File: src/rtl/o1_seq.sv
// Exhaustive 4-input truth-table sweeper: steps a..d through all 16 vectors,
// settles each one, samples y against an expected table and records mismatches.
module o1_seq #(
    parameter int unsigned SETTLE = 2
) (
    input  logic        clk,
    input  logic        rst,
    input  logic        start_i,
    input  logic        abort_i,
    input  logic [15:0] exp_tt_i,
    input  logic        y_i,
    output logic        a_o,
    output logic        b_o,
    output logic        c_o,
    output logic        d_o,
    output logic        busy_o,
    output logic        done_o,
    output logic        aborted_o,
    output logic        pass_o,
    output logic [4:0]  err_cnt_o,
    output logic [3:0]  first_fail_idx_o,
    output logic [15:0] fail_vec_o
);

    typedef enum logic [1:0] {
        IDLE   = 2'd0,
        SETTLE_ST = 2'd1,
        SAMPLE = 2'd2,
        DONE   = 2'd3
    } state_t;

    localparam logic [3:0] CNT_RELOAD = 4'(SETTLE - 1);

    state_t      state_q, state_d;
    logic [3:0]  idx_q, idx_d;
    logic [3:0]  cnt_q, cnt_d;
    logic [4:0]  err_q, err_d;
    logic [3:0]  ffi_q, ffi_d;
    logic [15:0] fv_q, fv_d;
    logic        pass_q, pass_d;
    logic        aborted_q, aborted_d;
    logic        busy_q, busy_d;
    logic        done_q, done_d;
    logic        mismatch_s;

    assign mismatch_s = y_i ^ exp_tt_i[idx_q];

    // Next-state and bookkeeping for the sweep FSM.
    always_comb begin
        state_d   = state_q;
        idx_d     = idx_q;
        cnt_d     = cnt_q;
        err_d     = err_q;
        ffi_d     = ffi_q;
        fv_d      = fv_q;
        pass_d    = pass_q;
        aborted_d = aborted_q;
        case (state_q)
            IDLE: begin
                if (start_i) begin
                    idx_d     = 4'd0;
                    cnt_d     = CNT_RELOAD;
                    err_d     = 5'd0;
                    ffi_d     = 4'd0;
                    fv_d      = 16'h0000;
                    pass_d    = 1'b0;
                    aborted_d = 1'b0;
                    state_d   = SETTLE_ST;
                end else begin
                    state_d = IDLE;
                end
            end
            SETTLE_ST: begin
                if (abort_i) begin
                    aborted_d = 1'b1;
                    idx_d     = 4'd0;
                    state_d   = IDLE;
                end else if (cnt_q == 4'd0) begin
                    state_d = SAMPLE;
                end else begin
                    cnt_d = cnt_q - 4'd1;
                end
            end
            SAMPLE: begin
                if (abort_i) begin
                    aborted_d = 1'b1;
                    idx_d     = 4'd0;
                    state_d   = IDLE;
                end else begin
                    if (mismatch_s) begin
                        fv_d[idx_q] = 1'b1;
                        // Saturate defensively; 16 vectors can never exceed 16 errors.
                        if (err_q != 5'd16) begin
                            err_d = err_q + 5'd1;
                        end else begin
                            err_d = err_q;
                        end
                        if (err_q == 5'd0) begin
                            ffi_d = idx_q;
                        end else begin
                            ffi_d = ffi_q;
                        end
                    end else begin
                        fv_d = fv_q;
                    end
                    if (idx_q == 4'd15) begin
                        pass_d  = (err_d == 5'd0);
                        state_d = DONE;
                    end else begin
                        idx_d   = idx_q + 4'd1;
                        cnt_d   = CNT_RELOAD;
                        state_d = SETTLE_ST;
                    end
                end
            end
            DONE: begin
                state_d = IDLE;
            end
            default: begin
                state_d = IDLE;
            end
        endcase
        busy_d = (state_d == SETTLE_ST) || (state_d == SAMPLE);
        done_d = (state_d == DONE);
    end

    // State and registered outputs.
    always_ff @(posedge clk or posedge rst) begin
        if (rst) begin
            state_q   <= IDLE;
            idx_q     <= 4'd0;
            cnt_q     <= 4'd0;
            err_q     <= 5'd0;
            ffi_q     <= 4'd0;
            fv_q      <= 16'h0000;
            pass_q    <= 1'b0;
            aborted_q <= 1'b0;
            busy_q    <= 1'b0;
            done_q    <= 1'b0;
        end else begin
            state_q   <= state_d;
            idx_q     <= idx_d;
            cnt_q     <= cnt_d;
            err_q     <= err_d;
            ffi_q     <= ffi_d;
            fv_q      <= fv_d;
            pass_q    <= pass_d;
            aborted_q <= aborted_d;
            busy_q    <= busy_d;
            done_q    <= done_d;
        end
    end

    assign {a_o, b_o, c_o, d_o} = idx_q;
    assign busy_o           = busy_q;
    assign done_o           = done_q;
    assign aborted_o        = aborted_q;
    assign pass_o           = pass_q;
    assign err_cnt_o        = err_q;
    assign first_fail_idx_o = ffi_q;
    assign fail_vec_o       = fv_q;

endmodule

File: config.mk
export PLATFORM = asap7
export DESIGN_NAME = o1_seq
export DESIGN_NICKNAME = d
export VERILOG_FILES = /design/src/rtl/o1_seq.sv
export SDC_FILE = /design/constraint.sdc
export NUM_CORES = 1
export LEC_CHECK = 0
export CELL_PAD_IN_SITES_DETAIL_PLACEMENT = 0
export CELL_PAD_IN_SITES_GLOBAL_PLACEMENT = 2
export CORE_MARGIN = 3
export CORE_UTILIZATION = 30
export CORNER = TC
export CTS_CLUSTER_SIZE = 20
export DETAILED_ROUTE_END_ITERATION = 12
export DONT_BUFFER_PORTS = 1
export PLACE_DENSITY = 0.7
export SYNTH_ARGS = -nofsm -noshare
export SYNTH_HDL_FRONTEND = slang
export SYNTH_SLANG_ARGS = --single-unit
File: constraint.sdc
# times in ps, capacitances in fF
create_clock -name clk -period 980 [get_ports clk]
set_clock_uncertainty 15 [all_clocks]
set_input_delay 294 -clock clk [delete_from_list [all_inputs] [get_ports clk]]
set_output_delay 294 -clock clk [all_outputs]
set_load 1 [all_outputs]
File: asap7_excerpts/config.mk
# Some lines of asap7/config.mk
# The design's config.mk overrides what is set with ?=.
export DONT_USE_CELLS          = *x1p*_ASAP7* *xp*_ASAP7*
export DONT_USE_CELLS          += SDF* ICG*
export PLACE_DENSITY ?= 0.60
export MIN_ROUTING_LAYER       ?= M2
export MIN_CLK_ROUTING_LAYER   ?= M4
export MAX_ROUTING_LAYER       ?= M7
File: asap7_excerpts/tech.lef
# Some lines of asap7/lef/asap7_tech_1x_201209.lef
LAYER M2
  TYPE ROUTING ;
  DIRECTION HORIZONTAL ;
  WIDTH 0.018 ;
  PITCH 0.045 0.036 ;
END M2
LAYER M3
  TYPE ROUTING ;
  DIRECTION VERTICAL ;
  PITCH 0.036 ;
  WIDTH 0.018 ;
END M3
LAYER M4
  TYPE ROUTING ;
  DIRECTION HORIZONTAL ;
  PITCH 0.048 ;
  WIDTH 0.024 ;
END M4
LAYER M5
  TYPE ROUTING ;
  DIRECTION VERTICAL ;
  PITCH 0.048 ;
  WIDTH 0.024 ;
END M5
LAYER M6
  TYPE ROUTING ;
  DIRECTION HORIZONTAL ;
  PITCH 0.064 ;
  WIDTH 0.032 ;
END M6
LAYER M7
  TYPE ROUTING ;
  DIRECTION VERTICAL ;
  PITCH 0.064 ;
  WIDTH 0.032 ;
  TYPE ROUTING ;
  DIRECTION VERTICAL ;
END M7
# Some lines of asap7/lef/asap7sc7p5t_28_R_1x_220121a.lef
SITE asap7sc7p5t
  CLASS CORE ;
  SIZE 0.054 BY 0.270 ;
END asap7sc7p5t
File: asap7_excerpts/setRC.tcl
# Some lines of asap7/setRC.tcl
# Resistance in kohm and capacitance in fF, per um of wire. Final timing uses extracted values instead.
set_layer_rc -layer M2 -resistance 4.62311E-02 -capacitance 1.84542E-01
set_layer_rc -layer M3 -resistance 3.63251E-02 -capacitance 1.53955E-01
set_layer_rc -layer M4 -resistance 2.03083E-02 -capacitance 1.89434E-01
set_layer_rc -layer M5 -resistance 1.93005E-02 -capacitance 1.71593E-01
set_layer_rc -layer M6 -resistance 1.18619E-02 -capacitance 1.76146E-01
set_layer_rc -layer M7 -resistance 1.25311E-02 -capacitance 1.47030E-01
set_wire_rc -signal -resistance 3.23151E-02 -capacitance 1.73323E-01
set_wire_rc -clock -resistance 5.13971E-02 -capacitance 1.44549E-01
File: asap7_excerpts/cells.lib
/* Excerpt of the cell library that the flow read, with its values unchanged. Cells: for some kinds
   of gate, the type with the most total area after synthesis (run 1). Some cells of the worst setup
   path after layout (run 1) are included. Some of that path's arcs have their delay table, with
   only the index points near the path's slews and loads. Units and nominal conditions, the same in
   each file, are given once. Everything else is left out. */
/* asap7/lib/NLDM/asap7sc7p5t_AO_RVT_TT_nldm_211120.lib.gz */
library (asap7sc7p5t_AO_RVT_TT_nldm_211120) {
  delay_model : table_lookup;
  capacitive_load_unit (1,ff);
  leakage_power_unit : "1pW";
  time_unit : "1ps";
  voltage_unit : "1V";
  nom_temperature : 25;
  nom_voltage : 0.7;
  operating_conditions (PVT_0P7V_25C) {
    process : 1;
    temperature : 25;
    voltage : 0.7;
  }
  cell (AOI21x1_ASAP7_75t_R) {
    area : 0.11664;
    leakage_power () {
      value : 126.959;
    }
    pin (Y) {
      direction : output;
      function : "(!A1 * !B) + (!A2 * !B)";
      max_capacitance : 23.04;
    }
    pin (A1) {
      direction : input;
      capacitance : 1.11252;
    }
    pin (A2) {
      direction : input;
      capacitance : 0.963289;
    }
    pin (B) {
      direction : input;
      capacitance : 1.13437;
    }
  }
}
/* asap7/lib/NLDM/asap7sc7p5t_INVBUF_RVT_TT_nldm_220122.lib.gz */
library (asap7sc7p5t_INVBUF_RVT_TT_nldm_211120) {
  lu_table_template (delay_template_7x7_x1) {
    variable_1 : input_net_transition;
    variable_2 : total_output_net_capacitance;
  }
  cell (INVx1_ASAP7_75t_R) {
    area : 0.04374;
    leakage_power () {
      value : 51.1588;
    }
    pin (Y) {
      direction : output;
      function : "!A";
      max_capacitance : 46.08;
    }
    pin (A) {
      direction : input;
      capacitance : 0.619928;
    }
  }
  cell (INVx6_ASAP7_75t_R) {
    area : 0.11664;
    pin (Y) {
      direction : output;
      function : "!A";
      max_capacitance : 368.64;
      timing () {
        related_pin : "A";
        timing_sense : negative_unate;
        timing_type : combinational;
        cell_fall (delay_template_7x7_x1) {
          index_1 ("160, 320");
          index_2 ("5.76, 11.52, 23.04");
          values ( \
            "24.7589, 35.352, 51.2508", \
            "31.5332, 46.1152, 68.1366" \
          );
        }
      }
    }
    pin (A) {
      direction : input;
      capacitance : 3.48244;
    }
  }
}
/* asap7/lib/NLDM/asap7sc7p5t_SEQ_RVT_TT_nldm_220123.lib */
library (asap7sc7p5t_SEQ_RVT_TT_nldm_220123) {
  lu_table_template (delay_template_7x7) {
    variable_1 : input_net_transition;
    variable_2 : total_output_net_capacitance;
  }
  cell (DFFASRHQNx1_ASAP7_75t_R) {
    area : 0.37908;
    leakage_power () {
      value : 288.555;
    }
    pin (QN) {
      direction : output;
      function : "IQN";
      max_capacitance : 46.08;
      timing () {
        related_pin : "CLK";
        timing_sense : non_unate;
        timing_type : rising_edge;
        cell_rise (delay_template_7x7) {
          index_1 ("20, 40, 80");
          index_2 ("11.52, 23.04");
          values ( \
            "108.496, 154.343", \
            "114.05, 160.054", \
            "121.97, 167.944" \
          );
        }
      }
    }
    pin (CLK) {
      direction : input;
      capacitance : 0.462899;
    }
    pin (D) {
      direction : input;
      capacitance : 0.561679;
    }
    pin (RESETN) {
      direction : input;
      capacitance : 0.73979;
    }
    pin (SETN) {
      direction : input;
      capacitance : 1.07945;
    }
    ff (IQN,IQNN) {
      clear : "!SETN";
      clocked_on : "CLK";
      next_state : "!D";
      preset : "!RESETN";
    }
  }
}
/* asap7/lib/NLDM/asap7sc7p5t_SIMPLE_RVT_TT_nldm_211120.lib.gz */
library (asap7sc7p5t_SIMPLE_RVT_TT_nldm_211120) {
  cell (NAND2x1_ASAP7_75t_R) {
    area : 0.08748;
    leakage_power () {
      value : 91.2355;
    }
    pin (Y) {
      direction : output;
      function : "(!A) + (!B)";
      max_capacitance : 46.08;
    }
    pin (A) {
      direction : input;
      capacitance : 0.990183;
    }
    pin (B) {
      direction : input;
      capacitance : 0.990331;
    }
  }
}
==> Use of the excerpt's cells after synthesis (run 1) <==
{ "synth_cells_by_type": {"columns": ["cell", "count", "total_area_um2"], "rows": [
  ["DFFASRHQNx1", 39, 14.784],
  ["NAND2x1", 30, 2.624],
  ["AOI21x1", 17, 1.983],
  ["INVx1", 40, 1.750],
  ["INVx6", 2, 0.233],
  ["other types (30)", 127, 13.384],
  ["total", 255, 34.759]
]} }

==> Cell delays on the worst setup path of the routed design (run 1) <==
Extracted parasitics: loads include the wires, and delays are computed at the effective capacitance, not at the whole load.
{ "layout_launch": {"path_type": "register to output", "launch_clock_arrival_ps": 54.7} }
{ "layout_path_arcs": {"columns": ["cell", "arc", "edge_in_out", "wire_delay_in_ps", "input_transition_ps", "load_fF", "cell_delay_ps"], "rows": [
  ["DFFASRHQNx1", "CLK -> QN", "rise -> rise", 0.0, 22.4, 20.42, 140.9],
  ["INVx6", "A -> Y", "rise -> fall", 6.3, 200.0, 9.72, 33.8]
]} }
{ "layout_path_end": {"arrival_time_ps": 236.9, "t_required_ps": 671.0, "path_slack_ps": 434.1} }

==> report_table.html, run 1 <==
<table>
<tr><th>Metric</th><th>Value</th></tr>
<tr><th colspan="2">Outcome</th></tr>
<tr><td>Status</td><td>finished, final reports clean</td></tr>
<tr><th colspan="2">Clock network</th></tr>
<tr><td>Number of clock sinks seen by CTS</td><td>39</td></tr>
<tr><td>Worst-skew pair later-pin latency</td><td>55 ps</td></tr>
<tr><td>CTS tree</td><td>built</td></tr>
<tr><td>Hold buffer count at cts</td><td>0</td></tr>
<tr><td>Bufs on Longest Clock Path</td><td>2</td></tr>
<tr><td>H-tree lvl count</td><td>2</td></tr>
<tr><td>Clock transition at the register clock pins on the worst setup and hold paths after CTS</td><td>approximately 23 ps</td></tr>
<tr><td>Number of instances resized during post-cts repair</td><td>0</td></tr>
<tr><td>Root buffer cell</td><td>BUFx4</td></tr>
<tr><td>Cts bufs inserted</td><td>5</td></tr>
<tr><td>Post CTS Setup Buffer Count</td><td>0</td></tr>
<tr><th colspan="2">Critical path</th></tr>
<tr><td>Category of the worst setup path capture point</td><td>primary output</td></tr>
<tr><td>Worst Reg2Reg Path Length in Cells</td><td>8</td></tr>
<tr><td>Bufs and invs on worst path</td><td>1</td></tr>
<tr><td>Largest delay contributor family on the critical path</td><td>flip-flops</td></tr>
<tr><td>Reg-to-reg critical path startpoint</td><td>idx_q[1]</td></tr>
<tr><td>Cells along the critical path</td><td>INVx6</td></tr>
<tr><td>Critical path required time</td><td>roughly 670 ps</td></tr>
<tr><td>Reg2Reg Setup Slack</td><td>around 510 ps</td></tr>
<tr><td>Data arrival time of the worst path</td><td>~240 ps</td></tr>
<tr><td>Max stage delay cell, worst path</td><td>DFFASRHQNx1</td></tr>
<tr><td>Startpoint type of the worst setup path</td><td>flop</td></tr>
<tr><td>Critical path's largest stage delay</td><td>between 100 and 150 ps</td></tr>
<tr><td>Reg-to-Reg End</td><td>fail_vec_o[14]</td></tr>
<tr><td>Worst setup path class</td><td>flop to primary output</td></tr>
<tr><td>Largest fanout of any net on the critical path</td><td>18</td></tr>
<tr><th colspan="2">Timing</th></tr>
<tr><td>Worst-Margin Slew</td><td>208.6 ps</td></tr>
<tr><td>Max-slew headroom</td><td>0.3481</td></tr>
<tr><td>Pins over their slew limit</td><td>0</td></tr>
<tr><td>Final Hold Fails</td><td>0</td></tr>
<tr><td>Fin worst setup slack</td><td>around 430 ps</td></tr>
<tr><td>Tcrit/Tclk final</td><td>0.5570</td></tr>
<tr><td>Final count of negative-setup-slack endpoints</td><td>0</td></tr>
<tr><td>Worst Hold Margin</td><td>42.36 ps</td></tr>
<tr><td>RSZ-0062 raised after global routing</td><td>no</td></tr>
<tr><td>Final setup TNS</td><td>0 ps</td></tr>
<tr><td>Minimum clock period</td><td>approximately 550 ps</td></tr>
<tr><td>Upper clock frequency limit</td><td>approximately 1.8 GHz</td></tr>
<tr><th colspan="2">Route</th></tr>
<tr><td>Total Wirelength</td><td>between 800 and 900 um</td></tr>
<tr><td>Routed vias/inst</td><td>6.575</td></tr>
<tr><td>Drt initial violations</td><td>76</td></tr>
<tr><td>Wire length per cell after detailed routing</td><td>2.287 um</td></tr>
<tr><td>Post-route DRC violation count</td><td>0</td></tr>
<tr><td>ANT nets after route</td><td>0</td></tr>
<tr><td>Routed vias</td><td>2380</td></tr>
<tr><td>Drt pass-1 iters</td><td>2</td></tr>
<tr><th colspan="2">Min path</th></tr>
<tr><td>Cell count of the worst hold path</td><td>1</td></tr>
<tr><td>Class of the tightest hold or removal check</td><td>flop to flop</td></tr>
<tr><td>Source of the worst hold timing path</td><td>first_fail_idx_o[0]</td></tr>
<tr><td>Hold path endpoint</td><td>first_fail_idx_o[0]</td></tr>
<tr><th colspan="2">Die</th></tr>
<tr><td>Die extent in x</td><td>16.76 um</td></tr>
<tr><td>Starting utilization of the core area</td><td>0.3169</td></tr>
<tr><td>Top Ports</td><td>54</td></tr>
<tr><td>Core area</td><td>about 110 um^2</td></tr>
<tr><td>Height of the chip</td><td>roughly 17 um</td></tr>
<tr><td>Cell row count</td><td>38</td></tr>
<tr><td>DIE AREA</td><td>between 200 and 300 um^2</td></tr>
<tr><th colspan="2">Synth</th></tr>
<tr><td>Cell area after synthesis</td><td>between 30 and 40 um^2</td></tr>
<tr><td>Sequential-to-total area share from yosys stat</td><td>0.4253</td></tr>
<tr><td>Avg Synthesized Cell Area</td><td>between 0.1 and 0.15 um^2</td></tr>
<tr><td>Synthesized instance count</td><td>roughly 260</td></tr>
<tr><td>Flip-flop and latch count after synthesis</td><td>39</td></tr>
<tr><td>Async set or reset register ratio after synthesis</td><td>1.000</td></tr>
<tr><td>Main flop type after synthesis</td><td>DFFASRHQNx1</td></tr>
<tr><td>Yosys warns</td><td>1</td></tr>
<tr><td>Distinct cell type count of the synthesized netlist</td><td>35</td></tr>
<tr><th colspan="2">Finish</th></tr>
<tr><td>Final cell count without fillers</td><td>roughly 360</td></tr>
<tr><td>Post-layout net count</td><td>306</td></tr>
<tr><td>Fraction of final layout cells sized beyond drive strength 1</td><td>0.1573</td></tr>
<tr><td>Commonest non-fill, non-tap cell in the layout</td><td>INVx1</td></tr>
<tr><td>Diode count</td><td>0</td></tr>
<tr><td>Flip-flop and latch area</td><td>between 10 and 15 um^2</td></tr>
<tr><td>Layout area overhead</td><td>8.640%</td></tr>
<tr><td>Area of the multi-input gates</td><td>15.85 um^2</td></tr>
<tr><td>Fill cells</td><td>~560</td></tr>
<tr><td>Final Core Density</td><td>0.3442</td></tr>
<tr><td>Highest-count cells in the layout ignoring fill and taps</td><td>INVx1, DFFASRHQNx1, TIEHIx1, NAND2x1, AOI21x1</td></tr>
<tr><td>Final instance area</td><td>between 30 and 40 um^2</td></tr>
<tr><th colspan="2">Global routing</th></tr>
<tr><td>Total congestion overflow</td><td>0</td></tr>
<tr><td>GRT Total Usage</td><td>0.03573</td></tr>
<tr><td>Maximum number of pins on one net before global-route repair</td><td>40</td></tr>
<tr><td>Number of global-route vias before repair</td><td>between 2k and 2.5k</td></tr>
<tr><td>First-pass GRT wire length</td><td>roughly 1300 um</td></tr>
<tr><th colspan="2">Placement</th></tr>
<tr><td>I/O Buffers</td><td>0</td></tr>
<tr><td>HPWL after detailed placement</td><td>between 600 and 700 um</td></tr>
<tr><td>Placement-stage cell area</td><td>between 30 and 40 um^2</td></tr>
<tr><td>RD Place Congestion</td><td>approximately 0.51</td></tr>
<tr><td>Worst slack after detailed placement</td><td>405.6 ps</td></tr>
<tr><td>Cell count after placement</td><td>354</td></tr>
<tr><th colspan="2">Job</th></tr>
<tr><td>Max-capacitance violation count</td><td>0</td></tr>
<tr><th colspan="2">Power and ir drop</th></tr>
<tr><td>Largest voltage drop on the vdd net</td><td>between 900 and 1000 uV</td></tr>
<tr><td>Leakage power</td><td>roughly 25 nW</td></tr>
<tr><td>Power density relative to cell area</td><td>~3000 nW/um^2</td></tr>
<tr><td>Total Power Consumption</td><td>~0.11 mW</td></tr>
</table>
Yosys cell counts, drive strengths merged (7+ instances only):
cell type  number  area share
NOR2            9       0.023
OR3            12       0.031
OR2             7       0.018
NAND2          30       0.076
OR4            11       0.032
OAI21           9       0.030
BUF            16       0.055
AO21           13       0.033
AND2            7       0.019
INV            44       0.063
OA21            7       0.021
AOI21          17       0.057
DFFASRHQN      39        0.43
AND3            7       0.018
metal layers:
metal / track usage / share of wire / routed length, um / vias to the layer above
M1: - / - / - / 883
M6: 0 / 0 / 0 / 0
M3: 0.06434 / 0.45 / 372 / 126
M2: 0.07843 / 0.39 / 319 / 1340
M7: 0 / 0 / 0 / -
M5: 0.01134 / 0.043 / 36 / 0
M4: 0.02125 / 0.12 / 98 / 31
sequential cells by signal, indices dropped and copies added (netlist names):
register,flops
aborted_o,1
busy_o,1
cnt_q,4
done_o,1
err_cnt_o,5
fail_vec_o,16
first_fail_idx_o,4
idx_q,4
pass_o,1
state_q,2
area by class of cell:
| type | count | share of cell area |
|---|---|---|
| Sequential cell | 39 | 0.3915 |
| Tie cell | 39 | 0.04517 |
| Multi-Input combinational cell | 155 | 0.4197 |
| Clock buffer | 8 | 0.02471 |
| Tap cell | 76 | 0.05869 |
| Timing Repair Buffer | 1 | 0.002317 |
| Inverter | 44 | 0.05792 |
how the worst max path moves through the flow:
stage / cells after the start / startpoint / endpoint / slack (ps)
floorplan: 8 / exp_tt_i[14] / fail_vec_o[4] / 416
global placement: 7 / exp_tt_i[12] / fail_vec_o[14] / 408
detailed placement: 7 / exp_tt_i[5] / fail_vec_o[14] / 406
CTS: 1 / idx_q[1] / c_o / 433
global route: 1 / idx_q[1] / c_o / 425
finish: 1 / idx_q[1] / c_o / 434
report_power, final:
part / total (mW) / switching (mW) / internal, mW
combinational: 0.0400 / 0.0240 / 0.0160
clock: 0.0321 / 0.0151 / 0.0170
sequential: 0.0421 / 0.00647 / 0.0356
total: 0.114 / 0.0455 / 0.0687
logic make-up after synthesis:
| logic type | synth area share |
|---|---|
| buffers and inverters | 0.1174 |
| XOR/XNOR | 0.004614 |
| other | 0.001258 |
| flip-flops | 0.4253 |
| AO/OA/AOI/OAI | 0.2181 |
| AND/OR/NAND/NOR | 0.2332 |
No activity file was read; power rests on OpenSTA's default activity.
==> inputs of run 2 (changes only) <==
PLACE_DENSITY = 0.73   (was 0.7)
clock period = 440 ps   (was 980 ps; I/O delays follow)
==> run 2 against run 1 <==
Effect of this change:
- setup slack got worse by 400 ps
- clock-buffer cell count did not move
- global-route usage barely moved
- design area rose by 1.9%
- combinational power rose by 130%
- critical path depth rose by 7
- sequential power rose by 120%
- worst hold slack got worse by 0.27 ps
- largest cell class unchanged
==> report_table.html, run 2 (synthesis results as in run 1) <==
<table>
<tr><th>Metric</th><th>Value</th></tr>
<tr><th colspan="2">Outcome</th></tr>
<tr><td>Status</td><td>finished, final reports clean</td></tr>
<tr><th colspan="2">Route</th></tr>
<tr><td>Drt initial violations</td><td>53 (-30%)</td></tr>
<tr><td>ANT nets after route</td><td>0 (unchanged)</td></tr>
<tr><td>Total Wirelength</td><td>837 um (+1.1%)</td></tr>
<tr><td>Drt pass-1 iters</td><td>4 (+2)</td></tr>
<tr><td>Post-route DRC violation count</td><td>0 (unchanged)</td></tr>
<tr><td>Wire length per cell after detailed routing</td><td>2.262 um (-1.1%)</td></tr>
<tr><td>Routed vias/inst</td><td>6.470 (-1.6%)</td></tr>
<tr><td>Routed vias</td><td>2394 (+0.59%)</td></tr>
<tr><th colspan="2">Placement</th></tr>
<tr><td>Cell count after placement</td><td>362 (+2.3%)</td></tr>
<tr><td>I/O Buffers</td><td>0 (unchanged)</td></tr>
<tr><td>RD Place Congestion</td><td>0.5104 (+0.24%)</td></tr>
<tr><td>HPWL after detailed placement</td><td>660.7 um (+3.5%)</td></tr>
<tr><th colspan="2">Timing</th></tr>
<tr><td>Tcrit/Tclk final</td><td>0.9284</td></tr>
<tr><td>RSZ-0062 raised after global routing</td><td>no</td></tr>
<tr><td>Worst-Margin Slew</td><td>121.5 ps (-87.14 ps)</td></tr>
<tr><td>Final setup TNS</td><td>0 ps (unchanged)</td></tr>
<tr><td>Max-slew headroom</td><td>0.6204 (+0.2723)</td></tr>
<tr><td>Pins over their slew limit</td><td>0 (unchanged)</td></tr>
<tr><td>Final count of negative-setup-slack endpoints</td><td>0 (unchanged)</td></tr>
<tr><td>Upper clock frequency limit</td><td>around 2.4 GHz</td></tr>
<tr><td>Worst Hold Margin</td><td>42.09 ps (-0.2677 ps)</td></tr>
<tr><td>Final Hold Fails</td><td>0 (unchanged)</td></tr>
<tr><td>Minimum clock period</td><td>between 400 and 500 ps</td></tr>
<tr><th colspan="2">Clock network</th></tr>
<tr><td>H-tree lvl count</td><td>2 (unchanged)</td></tr>
<tr><td>CTS tree</td><td>built</td></tr>
<tr><td>Post CTS Setup Buffer Count</td><td>0 (unchanged)</td></tr>
<tr><td>Hold buffer count at cts</td><td>0 (unchanged)</td></tr>
<tr><td>Clock transition at the register clock pins on the worst setup and hold paths after CTS</td><td>23 ps (about the same)</td></tr>
<tr><td>Bufs on Longest Clock Path</td><td>2 (unchanged)</td></tr>
<tr><td>Worst-skew pair later-pin latency</td><td>56 ps (about the same)</td></tr>
<tr><td>Cts bufs inserted</td><td>5 (unchanged)</td></tr>
<tr><td>Number of clock sinks seen by CTS</td><td>39 (unchanged)</td></tr>
<tr><td>Root buffer cell</td><td>BUFx4</td></tr>
<tr><td>Number of instances resized during post-cts repair</td><td>0 (unchanged)</td></tr>
<tr><th colspan="2">Finish</th></tr>
<tr><td>Commonest non-fill, non-tap cell in the layout</td><td>INVx1</td></tr>
<tr><td>Layout area overhead</td><td>10.65%</td></tr>
<tr><td>Post-layout net count</td><td>314 (+2.6%)</td></tr>
<tr><td>Fraction of final layout cells sized beyond drive strength 1</td><td>0.1803 (+0.02293)</td></tr>
<tr><td>Diode count</td><td>0 (unchanged)</td></tr>
<tr><td>Highest-count cells in the layout ignoring fill and taps</td><td>INVx1, DFFASRHQNx1, TIEHIx1, NAND2x1, AOI21x1</td></tr>
<tr><td>Max reg flops</td><td>16 (unchanged)</td></tr>
<tr><td>Fill cells</td><td>579 (+2.8%)</td></tr>
<tr><td>Final cell count without fillers</td><td>370 (+2.2%)</td></tr>
<tr><th colspan="2">Critical path</th></tr>
<tr><td>Reg-to-reg critical path startpoint</td><td>idx_q[0]</td></tr>
<tr><td>Startpoint type of the worst setup path</td><td>flop</td></tr>
<tr><td>Largest fanout of any net on the critical path</td><td>15 (-3)</td></tr>
<tr><td>Reg2Reg Setup Slack</td><td>32 ps (-483 ps)</td></tr>
<tr><td>Data arrival time of the worst path</td><td>434 ps (+197 ps)</td></tr>
<tr><td>Worst Reg2Reg Path Length in Cells</td><td>8 (unchanged)</td></tr>
<tr><td>Critical path required time</td><td>466 ps (-205 ps)</td></tr>
<tr><td>Reg-to-Reg End</td><td>fail_vec_o[6]</td></tr>
<tr><td>Worst setup path class</td><td>flop to flop</td></tr>
<tr><td>Category of the worst setup path capture point</td><td>flop</td></tr>
<tr><th colspan="2">Global routing</th></tr>
<tr><td>Number of global-route vias before repair</td><td>2198 (-1.2%)</td></tr>
<tr><td>Maximum number of pins on one net before global-route repair</td><td>40 (unchanged)</td></tr>
<tr><td>M4 Track Usage GR</td><td>0.01863 (-0.002621)</td></tr>
<tr><td>Highest-utilization routing layer at the global route stage</td><td>M2</td></tr>
<tr><td>Total congestion overflow</td><td>0 (unchanged)</td></tr>
<tr><td>M3 Track Usage GR</td><td>0.06372 (-0.0006277)</td></tr>
<tr><td>GRT Total Usage</td><td>0.03544 (-0.0002953)</td></tr>
<tr><td>First-pass GRT wire length</td><td>1268 um (-1.3%)</td></tr>
<tr><td>Grt M2 use</td><td>0.07882 (+0.0003905)</td></tr>
<tr><th colspan="2">Min path</th></tr>
<tr><td>Source of the worst hold timing path</td><td>first_fail_idx_o[1]</td></tr>
<tr><td>Hold path endpoint</td><td>first_fail_idx_o[1]</td></tr>
<tr><td>Cell count of the worst hold path</td><td>1 (unchanged)</td></tr>
<tr><td>Class of the tightest hold or removal check</td><td>flop to flop</td></tr>
<tr><th colspan="2">Power and ir drop</th></tr>
<tr><td>Power density relative to cell area</td><td>6679 nW/um^2 (+120%)</td></tr>
<tr><td>Leakage power</td><td>26.62 nW (+6.3%)</td></tr>
<tr><td>Largest voltage drop on the vdd net</td><td>2107 uV (+120%)</td></tr>
<tr><th colspan="2">Die</th></tr>
<tr><td>Die extent in x</td><td>16.76 um (unchanged)</td></tr>
<tr><td>Top Ports</td><td>54 (unchanged)</td></tr>
<tr><td>Starting utilization of the core area</td><td>0.3169 (unchanged)</td></tr>
<tr><td>Core area</td><td>109.7 um^2 (unchanged)</td></tr>
<tr><td>Cell row count</td><td>38 (unchanged)</td></tr>
<tr><td>DIE AREA</td><td>281.0 um^2 (unchanged)</td></tr>
<tr><td>Height of the chip</td><td>16.76 um (unchanged)</td></tr>
<tr><th colspan="2">Job</th></tr>
<tr><td>Max-capacitance violation count</td><td>0 (unchanged)</td></tr>
</table>
-- run 2: cell types whose count changed in the layout (fill, tap and decap cells not counted), sizes merged --
cell,change
BUF,+8
-- run 2: how the worst max path moves through the flow --
stage / from / to / slack, ps / cells past startpoint
floorplan: exp_tt_i[14] / fail_vec_o[4] / 38 / 8
global placement: exp_tt_i[14] / fail_vec_o[6] / 27 / 7
detailed placement: exp_tt_i[14] / fail_vec_o[14] / 26 / 7
CTS: idx_q[0] / fail_vec_o[14] / 29 / 8
global route: idx_q[0] / fail_vec_o[6] / 20 / 8
finish: idx_q[0] / fail_vec_o[6] / 32 / 8
-- run 2: per-stage QoR --
step	power (mW)	setup slack (ps)	utilization	area, um^2
floorplan	0.1829	37.86	-	36.42
global route	0.2695	19.57	0.3506	38.46
global placement	0.1871	26.65	0.3421	37.53
finish	0.2569	31.51	0.3506	38.46
detailed placement	0.1878	25.54	0.3421	37.53
CTS	0.2599	29.40	0.3506	38.46
-- run 2: layout make-up --
cell class	instances	area [um^2]	share of cell area
Inverter	44	2.187	0.05686
Clock buffer	8	0.9331	0.02426
Tap cell	76	2.216	0.05762
Sequential cell	39	14.78	0.3844
Timing Repair Buffer	9	0.7873	0.02047
Multi-Input combinational cell	155	15.85	0.4121
Tie cell	39	1.706	0.04435
-- run 2: power breakdown --
| part | leakage [nW] | switching [mW] | total [mW] | internal (mW) |
|---|---|---|---|---|
| sequential | 5.67 | 0.0143 | 0.0937 | 0.0794 |
| clock | 1.14 | 0.0346 | 0.0725 | 0.0379 |
| combinational | 19.8 | 0.0541 | 0.0907 | 0.0365 |
-- run 2: critical path: stages (launching register included) --
cell and delay (ps):
DFFASRHQNx1 99, INVx8 19, AND2x4 25, AO33x2 43, OR3x1 34, AND3x2 27, OA33x2 59, OR5x1 55
AOI21x1 13
-- run 2: per-layer routing --
| metal | part of all wire | wire (um) |
|---|---|---|
| M5 | 0.044 | 37 |
| M3 | 0.45 | 376 |
| M6 | 0 | 0 |
| M7 | 0 | 0 |
| M2 | 0.42 | 349 |
| M4 | 0.088 | 74 |
==> inputs of run 3 (changes only) <==
ABC_AREA = 1   (was not set)
SETUP_SLACK_MARGIN = 10.0   (was not set)
==> run 3 against run 2 <==
Effect of this change:
- sequential power down 7.9%
- worst hold slack lost 2.9 ps
- die area rose by 12%
- largest cell class unchanged
- clock power shrank 1%
- first-iteration DRC count down 34%
- total power is 0.46% lower
- global-route usage shrank 0.075 points
- design area up 17%
- sequential share of layout area fell by 5.5 points
- synthesized area grew 20%
==> report_table.html, run 3 <==
<table>
<tr><th>Metric</th><th>Value</th></tr>
<tr><th colspan="2">Finish</th></tr>
<tr><td>Fraction of final layout cells sized beyond drive strength 1</td><td>0.1585 (-0.02180)</td></tr>
<tr><td>Post-layout net count</td><td>386 (+23%)</td></tr>
<tr><td>Diode count</td><td>0 (unchanged)</td></tr>
<tr><td>Max reg flops</td><td>16 (unchanged)</td></tr>
<tr><td>Highest-count cells in the layout ignoring fill and taps</td><td>INVx1, NAND2x1, DFFASRHQNx1, TIEHIx1, NOR2x1</td></tr>
<tr><td>Layout area overhead</td><td>8.140%</td></tr>
<tr><td>Commonest non-fill, non-tap cell in the layout</td><td>INVx1</td></tr>
<tr><th colspan="2">Clock network</th></tr>
<tr><td>CTS tree</td><td>built</td></tr>
<tr><td>Root buffer cell</td><td>BUFx4</td></tr>
<tr><td>Number of instances resized during post-cts repair</td><td>0 (unchanged)</td></tr>
<tr><td>Bufs on Longest Clock Path</td><td>2 (unchanged)</td></tr>
<tr><td>Number of clock sinks seen by CTS</td><td>39 (unchanged)</td></tr>
<tr><td>H-tree lvl count</td><td>2 (unchanged)</td></tr>
<tr><td>Hold buffer count at cts</td><td>0 (unchanged)</td></tr>
<tr><td>Post CTS Setup Buffer Count</td><td>0 (unchanged)</td></tr>
<tr><td>Clock transition at the register clock pins on the worst setup and hold paths after CTS</td><td>23 ps (about the same)</td></tr>
<tr><td>Worst-skew pair later-pin latency</td><td>57 ps (about the same)</td></tr>
<tr><td>Cts bufs inserted</td><td>5 (unchanged)</td></tr>
<tr><th colspan="2">Global routing</th></tr>
<tr><td>Maximum number of pins on one net before global-route repair</td><td>40 (unchanged)</td></tr>
<tr><td>GRT Total Usage</td><td>0.03469 (-0.0007541)</td></tr>
<tr><td>Total congestion overflow</td><td>0 (unchanged)</td></tr>
<tr><td>Number of global-route vias before repair</td><td>2456 (+12%)</td></tr>
<tr><td>First-pass GRT wire length</td><td>1379 um (+8.8%)</td></tr>
<tr><th colspan="2">Route</th></tr>
<tr><td>Post-route DRC violation count</td><td>0 (unchanged)</td></tr>
<tr><td>Total Wirelength</td><td>906 um (+8.2%)</td></tr>
<tr><td>Wire length per cell after detailed routing</td><td>2.013 um (-11%)</td></tr>
<tr><td>Drt pass-1 iters</td><td>4 (unchanged)</td></tr>
<tr><td>Drt initial violations</td><td>35 (-34%)</td></tr>
<tr><td>Routed vias</td><td>2651 (+11%)</td></tr>
<tr><td>Routed vias/inst</td><td>5.891 (-9.0%)</td></tr>
<tr><td>ANT nets after route</td><td>0 (unchanged)</td></tr>
<tr><th colspan="2">Timing</th></tr>
<tr><td>RSZ-0062 raised after global routing</td><td>no</td></tr>
<tr><td>Pins over their slew limit</td><td>0 (unchanged)</td></tr>
<tr><td>Tcrit/Tclk final</td><td>0.9236 (-0.004775)</td></tr>
<tr><td>Max-slew headroom</td><td>0.5939 (-0.02656)</td></tr>
<tr><td>Worst-Margin Slew</td><td>130.0 ps (+8.499 ps)</td></tr>
<tr><td>Final count of negative-setup-slack endpoints</td><td>0 (unchanged)</td></tr>
<tr><td>Upper clock frequency limit</td><td>2.461 GHz (+0.52%)</td></tr>
<tr><td>Final Hold Fails</td><td>0 (unchanged)</td></tr>
<tr><td>Final setup TNS</td><td>0 ps (unchanged)</td></tr>
<tr><td>Minimum clock period</td><td>406.4 ps (-2.101 ps)</td></tr>
<tr><th colspan="2">Job</th></tr>
<tr><td>Max-capacitance violation count</td><td>0 (unchanged)</td></tr>
<tr><th colspan="2">Die</th></tr>
<tr><td>Cell row count</td><td>42 (+11%)</td></tr>
<tr><td>Top Ports</td><td>54 (unchanged)</td></tr>
<tr><td>Height of the chip</td><td>17.77 um (+6.0%)</td></tr>
<tr><td>Core area</td><td>132.9 um^2 (+21%)</td></tr>
<tr><td>DIE AREA</td><td>315.7 um^2 (+12%)</td></tr>
<tr><td>Die extent in x</td><td>17.77 um (+6.0%)</td></tr>
<tr><td>Starting utilization of the core area</td><td>0.3127 (-0.004149)</td></tr>
<tr><th colspan="2">Synth</th></tr>
<tr><td>Cells taking the most area after synthesis</td><td>DFFASRHQNx1, NAND2x1, AOI21x1</td></tr>
<tr><td>Main flop type after synthesis</td><td>DFFASRHQNx1</td></tr>
<tr><td>Most used standard cells in the synthesized netlist</td><td>INVx1, NAND2x1, DFFASRHQNx1</td></tr>
<tr><td>Fraction of post-synthesis cell area in the top cell type by area</td><td>0.3558 (-0.06955)</td></tr>
<tr><td>Dominant cell type by area after synthesis</td><td>DFFASRHQNx1</td></tr>
<tr><td>Yosys warns</td><td>1 (unchanged)</td></tr>
<tr><td>Distinct cell type count of the synthesized netlist</td><td>30 (-14%)</td></tr>
<tr><td>Sequential-to-total area share from yosys stat</td><td>0.3558 (-0.06955)</td></tr>
<tr><td>Cell area after synthesis</td><td>41.55 um^2 (+20%)</td></tr>
<tr><td>Flip-flop and latch count after synthesis</td><td>39 (unchanged)</td></tr>
<tr><td>Async set or reset register ratio after synthesis</td><td>1.000 (unchanged)</td></tr>
<tr><td>Avg Synthesized Cell Area</td><td>0.1279 um^2 (-6.2%)</td></tr>
<tr><td>Most repeated cell in the gate-level netlist after synthesis</td><td>INVx1</td></tr>
<tr><td>Synthesized instance count</td><td>325 (+27%)</td></tr>
<tr><th colspan="2">Outcome</th></tr>
<tr><td>Status</td><td>finished, final reports clean</td></tr>
<tr><th colspan="2">Critical path</th></tr>
<tr><td>Bufs and invs on worst path</td><td>3 (+2)</td></tr>
<tr><td>Category of the worst setup path capture point</td><td>flop</td></tr>
<tr><td>Startpoint type of the worst setup path</td><td>flop</td></tr>
<tr><td>Largest delay contributor family on the critical path</td><td>simple AND/OR/NAND/NOR gates</td></tr>
<tr><td>Worst setup path class</td><td>flop to flop</td></tr>
<tr><td>Largest fanout of any net on the critical path</td><td>19 (+4)</td></tr>
<tr><td>Max stage delay cell, worst path</td><td>DFFASRHQNx1</td></tr>
<tr><td>Cells along the critical path</td><td>BUFx3 -&gt; NAND2x1 -&gt; INVx1 -&gt; OAI21x1 -&gt; AOI21x1 -&gt; NOR2x1 -&gt; NAND3x2 -&gt; NAND2x2 -&gt; AO21x1 -&gt; BUFx3 -&gt; OAI21x1 -&gt; NAND2x1</td></tr>
<tr><td>Critical path's largest stage delay</td><td>71 ps (-28 ps)</td></tr>
<tr><td>Data arrival time of the worst path</td><td>429 ps (-5 ps)</td></tr>
<tr><td>Critical path required time</td><td>463 ps (-3 ps)</td></tr>
<tr><th colspan="2">Placement</th></tr>
<tr><td>I/O Buffers</td><td>0 (unchanged)</td></tr>
<tr><td>HPWL after detailed placement</td><td>757.6 um (+15%)</td></tr>
<tr><td>RD Place Congestion</td><td>0.5383 (+5.5%)</td></tr>
<tr><th colspan="2">Min path</th></tr>
<tr><td>Class of the tightest hold or removal check</td><td>flop to flop</td></tr>
<tr><th colspan="2">Power and ir drop</th></tr>
<tr><td>Largest voltage drop on the vdd net</td><td>1406 uV (-33%)</td></tr>
<tr><td>Leakage power</td><td>31.19 nW (+17%)</td></tr>
<tr><td>Power density relative to cell area</td><td>5690 nW/um^2 (-15%)</td></tr>
<tr><td>Total Power Consumption</td><td>0.2557 mW (-0.46%)</td></tr>
</table>
run 3: cell types whose count changed in the layout (fill, tap and decap cells not counted), sizes merged, moves of 4 or more:
cell	previous run	this run
AO33	4	0
XOR2	0	4
AND2	7	19
OAI21	9	22
NOR2	9	35
NAND2	30	49
OR3	12	1
INV	44	67
AND3	7	11
OR2	7	0
OR4	11	0
AOI21	17	31
run 3: stage by stage:
step	hold WS, ps	instances	util	cell area [um^2]	setup slack [ps]
finish	39.23	450	0.3382	44.94	33.61
global route	41.82	450	0.3382	44.94	14.50
CTS	40.25	450	0.3382	44.94	31.82
detailed placement	40.83	442	0.3311	44.00	32.60
global placement	41.23	442	0.3311	44.00	36.45
floorplan	38.15	363	-	43.22	49.50
run 3: cell families after synthesis:
| family | count (synthesis) | share of synthesized area |
|---|---|---|
| and+or+nand+nor | 122 | 0.2793 |
| buffers and inverters | 80 | 0.1333 |
| AOI/OAI and AO/OA | 79 | 0.2151 |
| DFF | 39 | 0.3558 |
| xor gates and xnor gates | 4 | 0.01544 |
| other | 1 | 0.001053 |
run 3: metal layers:
metal,global-route usage,routed length [um],share of wire
M4,0.02374,104,0.11
M7,0,0,0
M5,0.01631,61,0.067
M2,0.06850,333,0.37
M3,0.06275,406,0.45
M6,0,0,0
run 3: path summary, 6_finish.rpt:
check / startpoint / to / slack [ps] / depth (start not counted)
max in group asynchronous: rst / state_q[0] / 294 / 2
min reg2reg: cnt_q[3] / cnt_q[3] / 39 / 1
min in group asynchronous: rst / fail_vec_o[14] / 78 / 2
max: idx_q[0] / first_fail_idx_o[3] / 34 / 12
max reg2reg: idx_q[0] / first_fail_idx_o[3] / 34 / 12
min: cnt_q[3] / cnt_q[3] / 39 / 1
run 3: final cells by class:
class,instances,area (um^2)
clock buffers,8,0.9331
fillers,683,87.95
flip-flops and latches,39,14.78
repair buffers,8,0.6998
multi-input cells,205,21.18
well taps,84,2.449
inverters,67,3.178
tie cells,39,1.706
run 3: power breakdown:
group	total [mW]	leakage, nW	internal (mW)	switching [mW]
Combinational	0.0976	24.4	0.0309	0.0667
Sequential	0.0863	5.64	0.0769	0.00940
Clock	0.0718	1.14	0.0379	0.0339
